**src/rtl/mio_pkg.sv**
```systemverilog
// Shared types for the memory/IO bus arbiter: FSM state encoding and owner codes.
package mio_pkg;

  typedef enum logic [1:0] {
    IDLE   = 2'd0,
    ACCESS = 2'd1,
    DONE   = 2'd2
  } state_t;

  localparam logic [1:0] OWN_NONE = 2'b00;
  localparam logic [1:0] OWN_CPU  = 2'b01;
  localparam logic [1:0] OWN_DMA  = 2'b10;

  // Wide enough for MEM_LAT up to 15.
  localparam int CNT_W = 4;

endpackage

```
**src/rtl/mio_arb_pick.sv**
```systemverilog
// Combinational winner select between CPU and DMA requests.
// Optional feature macro: MIO_ARB_RR_EN (round-robin on contention; default is fixed CPU priority).
module mio_arb_pick
  import mio_pkg::*;
(
  input  logic       cpu_req,
  input  logic       dma_req,
`ifdef MIO_ARB_RR_EN
  input  logic       last_dma,
`endif
  output logic [1:0] winner
);

  always_comb begin
    winner = OWN_NONE;
    if (cpu_req && dma_req) begin
`ifdef MIO_ARB_RR_EN
      winner = last_dma ? OWN_CPU : OWN_DMA;
`else
      winner = OWN_CPU;
`endif
    end else if (cpu_req) begin
      winner = OWN_CPU;
    end else if (dma_req) begin
      winner = OWN_DMA;
    end
  end

endmodule

```
**src/rtl/mio_arbiter.sv**
```systemverilog
// Single-port memory/IO bus arbiter between the CPU controller and a DMA master.
// Optional feature macro: MIO_ARB_RR_EN selects round-robin arbitration instead of fixed CPU priority.
//
// Handshake: a master holds req (with we/addr/wdata) until its one-cycle ready pulse;
// request fields are latched at grant and ignored afterwards, and read data is valid
// in the rdata register from the ready cycle until that master's next read completes.
module mio_arbiter
  import mio_pkg::*;
#(
  parameter int ADDR_W  = 32,
  parameter int DATA_W  = 32,
  parameter int MEM_LAT = 1
) (
  input  logic              clk,
  input  logic              reset,
  input  logic              cpu_req,
  input  logic              cpu_we,
  input  logic [ADDR_W-1:0] cpu_addr,
  input  logic [DATA_W-1:0] cpu_wdata,
  output logic [DATA_W-1:0] cpu_rdata,
  output logic              cpu_ready,
  input  logic              dma_req,
  input  logic              dma_we,
  input  logic [ADDR_W-1:0] dma_addr,
  input  logic [DATA_W-1:0] dma_wdata,
  output logic [DATA_W-1:0] dma_rdata,
  output logic              dma_ready,
  output logic              mem_en,
  output logic              mem_we,
  output logic [ADDR_W-1:0] mem_addr,
  output logic [DATA_W-1:0] mem_wdata,
  input  logic [DATA_W-1:0] mem_rdata,
  output logic [1:0]        owner,
  output state_t            state_dbg
);

  localparam logic [CNT_W-1:0] CNT_LOAD = CNT_W'(MEM_LAT - 1);

  state_t           state;
  logic [CNT_W-1:0] cnt;
  logic [1:0]       pick;
  logic             pick_dma;

`ifdef MIO_ARB_RR_EN
  logic last_dma;
`endif

  mio_arb_pick u_pick (
    .cpu_req  (cpu_req),
    .dma_req  (dma_req),
`ifdef MIO_ARB_RR_EN
    .last_dma (last_dma),
`endif
    .winner   (pick)
  );

  assign pick_dma  = (pick == OWN_DMA);
  assign state_dbg = state;

  // The mem_* registers double as the latched request; owner names the winner until DONE ends.
  always_ff @(posedge clk or posedge reset) begin
    if (reset) begin
      state     <= IDLE;
      cnt       <= '0;
      owner     <= OWN_NONE;
      mem_en    <= 1'b0;
      mem_we    <= 1'b0;
      mem_addr  <= '0;
      mem_wdata <= '0;
      cpu_rdata <= '0;
      dma_rdata <= '0;
      cpu_ready <= 1'b0;
      dma_ready <= 1'b0;
`ifdef MIO_ARB_RR_EN
      last_dma  <= 1'b1;
`endif
    end else begin
      cpu_ready <= 1'b0;
      dma_ready <= 1'b0;
      case (state)
        IDLE: begin
          if (pick != OWN_NONE) begin
            state     <= ACCESS;
            owner     <= pick;
            cnt       <= CNT_LOAD;
            mem_en    <= 1'b1;
            mem_we    <= pick_dma ? dma_we    : cpu_we;
            mem_addr  <= pick_dma ? dma_addr  : cpu_addr;
            mem_wdata <= pick_dma ? dma_wdata : cpu_wdata;
`ifdef MIO_ARB_RR_EN
            last_dma  <= pick_dma;
`endif
          end
        end
        ACCESS: begin
          if (cnt == '0) begin
            state  <= DONE;
            mem_en <= 1'b0;
            mem_we <= 1'b0;
            if (owner == OWN_DMA) begin
              dma_ready <= 1'b1;
              if (!mem_we) dma_rdata <= mem_rdata;
            end else begin
              cpu_ready <= 1'b1;
              if (!mem_we) cpu_rdata <= mem_rdata;
            end
          end else begin
            cnt <= cnt - 1'b1;
          end
        end
        DONE: begin
          state <= IDLE;
          owner <= OWN_NONE;
        end
        default: begin
          state <= IDLE;
          owner <= OWN_NONE;
        end
      endcase
    end
  end

endmodule

```
**config.mk**
```make
export PLATFORM = asap7
export DESIGN_NAME = mio_arbiter
export DESIGN_NICKNAME = d
export VERILOG_FILES = /design/src/rtl/mio_pkg.sv /design/src/rtl/mio_arb_pick.sv /design/src/rtl/mio_arbiter.sv
export SDC_FILE = /design/constraint.sdc
export NUM_CORES = 1
export LEC_CHECK = 0
export BUFFER_PORTS_ARGS = -buffer_cell BUFx4_ASAP7_75t_R
export CELL_PAD_IN_SITES_DETAIL_PLACEMENT = 0
export CELL_PAD_IN_SITES_GLOBAL_PLACEMENT = 2
export CORE_ASPECT_RATIO = 0.8
export CORE_MARGIN = 1
export CORE_UTILIZATION = 31
export CORNER = TC
export DETAILED_ROUTE_END_ITERATION = 8
export GPL_TIMING_DRIVEN = 0
export PLACE_DENSITY_LB_ADDON = 0.1
export SYNTH_ARGS = -nofsm -noshare
export SYNTH_HDL_FRONTEND = slang
export SYNTH_SLANG_ARGS = --single-unit
```
**constraint.sdc**
```tcl
# times in ps, capacitances in fF
create_clock -name clk -period 464 [get_ports clk]
set_input_delay 23.2 -clock clk [delete_from_list [all_inputs] [get_ports clk]]
set_output_delay 23.2 -clock clk [all_outputs]
set_load 1 [all_outputs]
```
==> results.json, run 1 <==
{
  "gp_congestion": 0.539,
  "critPathSlowestCell": "DFFASRHQNx1",
  "setup_ws_ps": 169,
  "final_area_um2": 167,
  "rrSetupSlack_ps": 169,
  "tritoncts": "done",
  "synthTopCellsByArea": "DFFASRHQNx1 (52%), OA21x2 (13%), AO21x1 (12%), AND3x1 (6.1%), NAND2x1 (6.0%)",
  "fin_util": 0.507,
  "cts-htree-levels": 4,
  "cp_data_required_time_ps": 532,
  "drv_slew": 0,
  "route.antenna.remaining_nets": 0,
  "r2r_cells": 7,
  "routedWlPerCell_um": 1.95,
  "clockBufferDepth": 2,
  "r2r_start": "state_dbg[1]",
  "worstSetupPathType": "reg2reg",
  "yosys_warnings": 1,
  "initialDrtViolationCount": 177,
  "min_path_cells": 4,
  "worstSkewPairLatency_ps": 87,
  "finalHoldViolations": 0,
  "leakagePower_nw": 130,
  "die_area_um2": 409,
  "synth_area_leader_cell": "DFFASRHQNx1",
  "io_buffers": 301,
  "nets": 1627,
  "setup_viol": 0,
  "fin_worst_skew_ps": 7.01,
  "grt_pass1_wl_um": 4770,
  "syn_area_per_cell_um2": 0.136,
  "fin_cells": 1594,
  "die_h_um": 18.3,
  "wl_m2_um": 1300,
  "final_cell_mix": "BUFx4 (302), BUFx2 (284), INVx1 (140), DFFASRHQNx1 (140), TIEHIx1 (140)",
  "worst_setup_path_end_kind": "flop",
  "ys_types": 24,
  "synth_top_area_frac": 0.516,
  "diodes": 0,
  "synthesis.area_um2": 103,
  "crit_chain": "INVx4 > OR4x1 > INVx3 > BUFx2 > AO21x1 > OA21x2 > BUFx2",
  "run_status": "complete, no violations",
  "root_buffer": "BUFx4",
  "wl_m3_um": 1370,
  "crit_arrival_ps": 362,
  "cap_violations": 0,
  "post-route-min-period_ps": 295,
  "drive_gt1_frac": 0.521,
  "grtUsageTotal": 0.0915,
  "dpl_worst_slack_ps": 188,
  "slowest_delay_ps": 81,
  "wl_m4_um": 271,
  "ys_ff_latch": 140,
  "synthCells": 758,
  "max-vdd-ir-drop_v": 0.00498,
  "dp_cells": 1320,
  "grt_remaining_overflow": 0,
  "cts_made_buffers": 17,
  "start_kind": "flop",
  "fmax_ghz": 3.39,
  "grt_max_degree": 52,
  "syn2layout_area_growth_pct": 62.3,
  "crit_top_cell": "BUFx2",
  "drt-vias-per-instance": 5.95,
  "start_util": 0.312,
  "max_slew.worst_pin.slew_ps": 137,
  "r2r_end": "cpu_rdata[30]",
  "routed-via-count": 9480,
  "placed_area_um2": 144,
  "cts_setup_buffers": 0,
  "timing.setup.tns_ps": 0,
  "power.total_mw": 2.30,
  "rsz0062_at_grt": "no",
  "cts.sinks": 140,
  "pin_count": 302,
  "holdPathEnd": "mem_addr[14]",
  "cp_max_fo": 10,
  "drt-pass1-iter-count": 3,
  "die_w_um": 22.4,
  "ys_seq_area_frac": 0.516,
  "grt_pass1_vias": 8961,
  "maxSlewHeadroom": 0.572,
  "wl_um": 3120,
  "drc_errors": 0,
  "mostFrequentLayoutCell": "BUFx4",
  "holdWs_ps": 3.00,
  "rows": 60,
  "pwr_density_cell_mw_per_mm2": 13800,
  "clk_pin_slew_worst_paths_ps": 16,
  "hpwl_um": 2310,
  "min_path_type": "in2reg",
  "final.period_utilization": 0.635,
  "core_um2": 329,
  "min-delay-start": "dma_addr[14]"
}
final cells by class:
| class | instances | area [um^2] |
|---|---|---|
| Buffer | 54 | 4.55 |
| Clock buffer | 21 | 3.89 |
| Clock inverter | 11 | 1.24 |
| Fill cell | 1840 | 162 |
| Inverter | 144 | 6.43 |
| Multi-Input combinational cell | 419 | 38.7 |
| Sequential cell | 140 | 53.1 |
| Tap cell | 120 | 3.50 |
| Tie cell | 140 | 6.12 |
| Timing Repair Buffer | 545 | 49.2 |
power breakdown:
part | leakage [nW] | internal [mW] | switching, mW | total, mW
Combinational | 96.8 | 0.733 | 0.504 | 1.24
Sequential | 25.8 | 0.632 | 0.0935 | 0.725
Clock | 6.95 | 0.184 | 0.158 | 0.341
Total | 130 | 1.55 | 0.755 | 2.30
worst max path at each step:
stage / start / end / slack [ps] / cells after the start
2_1_floorplan: reset / cnt[0] / 62 / 1
3_3_place_gp: reset / cpu_rdata[30] / -97 / 2
3_5_place_dp: state_dbg[1] / dma_rdata[16] / 188 / 7
4_1_cts: state_dbg[1] / cpu_rdata[31] / 170 / 7
5_1_grt: state_dbg[1] / cpu_rdata[25] / 160 / 7
6_report: state_dbg[1] / cpu_rdata[30] / 169 / 7
logic make-up after synthesis:
group                  Yosys count  share of synthesized area
AOI/OAI and AO/OA              270                      0.250
buffers and inverters          198                      0.106
and+or+nand+nor                149                      0.127
DFF                            140                      0.516
other                            1                   0.000426
sequential cells by signal (all words and copies together), names as in the netlist:
register	flops
cnt	4
cpu_rdata	32
cpu_ready	1
dma_rdata	32
dma_ready	1
mem_addr	32
mem_en	1
mem_wdata	32
mem_we	1
owner	2
state_dbg	2
routing by layer:
layer	track usage	part of all wire
M7	0	0
M2	0.218	0.42
M4	0.0353	0.087
M3	0.165	0.44
M5	0.0350	0.055
M6	0	0
critical path: cells and delay by family, from the launching register on:
kind            cells  cell delay [ps]
buf+inv             4               96
flops               1               81
simple gates        1               47
compound gates      2               45
synth_stat cells (all sizes together):
| master | n |
|---|---|
| INV | 144 |
| OA21 | 130 |
| DFFASRHQN | 140 |
| BUF | 54 |
| AO33 | 1 |
| TIEHI | 1 |
| AND3 | 72 |
| OR3 | 1 |
| AND2 | 1 |
| AOI21 | 1 |
| OR4 | 1 |
| NOR2 | 1 |
| AND4 | 1 |
| OR2 | 1 |
| AO22 | 1 |
| OAI21 | 1 |
| AO21 | 136 |
| NAND2 | 71 |
timing repair:
item,in CTS,in global routing
resized for setup,0,0
hold endpoints to repair,178,54
hold buffers,216,26
setup endpoints to repair,0,0
(Power assumes the default switching activity.)
==> run 2: changes to the inputs <==
Clock period 464 ps to 300 ps, I/O delays scaled along.
==> results.json, run 2 (synthesized netlist as in run 1, its figures left out) <==
{
  "min_path_type": "in2reg",
  "routed-via-count": 9993,
  "mostFrequentLayoutCell": "BUFx2",
  "grtUsageTotal": 0.0950,
  "pwr_density_cell_mw_per_mm2": 21200,
  "timing.setup.tns_ps": 0,
  "cts.sinks": 140,
  "pin_count": 302,
  "die_w_um": 22.4,
  "nets": 1716,
  "die_area_um2": 409,
  "final.period_utilization": 0.970,
  "fin_worst_skew_ps": 4.76,
  "worst_setup_path_end_kind": "flop",
  "routedWlPerCell_um": 1.92,
  "dpl_worst_slack_ps": 24.5,
  "post-route-min-period_ps": 291,
  "cts-htree-levels": 4,
  "r2r_cells": 8,
  "finalHoldViolations": 0,
  "final_area_um2": 174,
  "die_h_um": 18.3,
  "fin_util": 0.529,
  "worst-path-buf-inv": 4,
  "tritoncts": "done",
  "crit_arrival_ps": 357,
  "min_path_cells": 5,
  "initialDrtViolationCount": 145,
  "maxSlewHeadroom": 0.725,
  "critPathSlowestCell": "DFFASRHQNx1",
  "start_util": 0.312,
  "slowest_delay_ps": 71,
  "cap_violations": 0,
  "max-vdd-ir-drop_v": 0.00783,
  "run_status": "complete, no violations",
  "fmax_ghz": 3.44,
  "cp_data_required_time_ps": 366,
  "grt_remaining_overflow": 0,
  "syn2layout_area_growth_pct": 69.4,
  "leakagePower_nw": 138,
  "drc_errors": 0,
  "dp_cells": 1321,
  "cts_made_buffers": 17,
  "grt_max_degree": 48,
  "drive_gt1_frac": 0.548,
  "worstSetupPathType": "reg2reg",
  "placed_area_um2": 144,
  "drv_slew": 0,
  "setup_viol": 0,
  "cp_max_fo": 10,
  "root_buffer": "BUFx4",
  "start_kind": "flop",
  "rows": 60,
  "final_cell_mix": "BUFx2 (369), BUFx4 (302), INVx1 (140), DFFASRHQNx1 (140), TIEHIx1 (140)",
  "hpwl_um": 2330,
  "gp_congestion": 0.541,
  "drt-vias-per-instance": 5.94,
  "max_slew.worst_pin.slew_ps": 88.1,
  "core_um2": 329,
  "clk_pin_slew_worst_paths_ps": 15,
  "fin_cells": 1683,
  "clockBufferDepth": 2,
  "nFillCells": 1897,
  "wl_um": 3230,
  "holdWs_ps": 7.22,
  "cp_top_family": "buffers and inverters",
  "io_buffers": 301,
  "grt_pass1_vias": 9406,
  "drt-pass1-iter-count": 4,
  "cp_num_cells": 8,
  "grt_pass1_wl_um": 4920,
  "power.total_mw": 3.70,
  "diodes": 0,
  "rsz0062_at_grt": "yes",
  "route.antenna.remaining_nets": 0,
  "setup_ws_ps": 9.10,
  "worstSkewPairLatency_ps": 85,
  "crit_chain": "NAND2x1 > OR4x1 > INVx3 > BUFx6f > BUFx12f > AO21x1 > OA21x2 > BUFx3"
}
-- run 2: changes by cell type in the layout (fill, tap and decap cells not counted) --
cell | before | now
BUFx10 | 17 | 19
BUFx2 | 284 | 369
BUFx24 | 2 | 3
BUFx3 | 9 | 13
BUFx8 | 1 | 7
CKINVDCx5p33 | 1 | 0
INVx3 | 4 | 2
INVx4 | 4 | 2
INVx5 | 4 | 1
INVx6 | 1 | 0
-- run 2: layout make-up --
class                           instances  area (um^2)  area share
Tie cell                              140         6.12      0.0352
Tap cell                              120         3.50      0.0201
Clock inverter                          2        0.175     0.00100
Buffer                                 54         4.55      0.0261
Clock buffer                           30         5.42      0.0311
Inverter                              144         6.43      0.0369
Multi-Input combinational cell        419         38.7       0.222
Timing Repair Buffer                  634         56.1       0.322
Sequential cell                       140         53.1       0.305
-- run 2: power breakdown --
group	total (mW)	switching, mW	internal (mW)
Sequential	1.12	0.145	0.978
Combinational	1.99	0.803	1.19
Clock	0.582	0.218	0.364
Total	3.70	1.17	2.53
-- run 2: worst min-delay path: cells and delay by family --
family          cells  cell delay (ps)
compound gates      1               24
buf+inv             2               33
simple gates        2               34
-- run 2: metal layers --
layer | GRT usage | vias to the layer above | routed length [um]
M1 | - | 3881 | -
M2 | 0.222 | 5319 | 1310
M3 | 0.173 | 582 | 1450
M4 | 0.0428 | 211 | 305
M5 | 0.0334 | 0 | 166
M6 | 0 | 0 | 0
M7 | 0 | - | 0
-- run 2: final timing paths --
check,end,start,slack (ps)
max reg2reg,dma_rdata[11],cnt[1],9
min reg2reg,mem_en,mem_en,57
min,state_dbg[0],dma_req,7
min in group asynchronous,mem_addr[18],reset,12
max,dma_rdata[11],cnt[1],9
max in group asynchronous,dma_rdata[7],reset,188
-- run 2: what timing repair did --
item / CTS / global route
hold buffers: 273 / 54
gates resized for setup: 0 / 1
hold endpoints to repair: 186 / 18
setup buffers: 0 / 3
setup endpoints to repair: 0 / 24
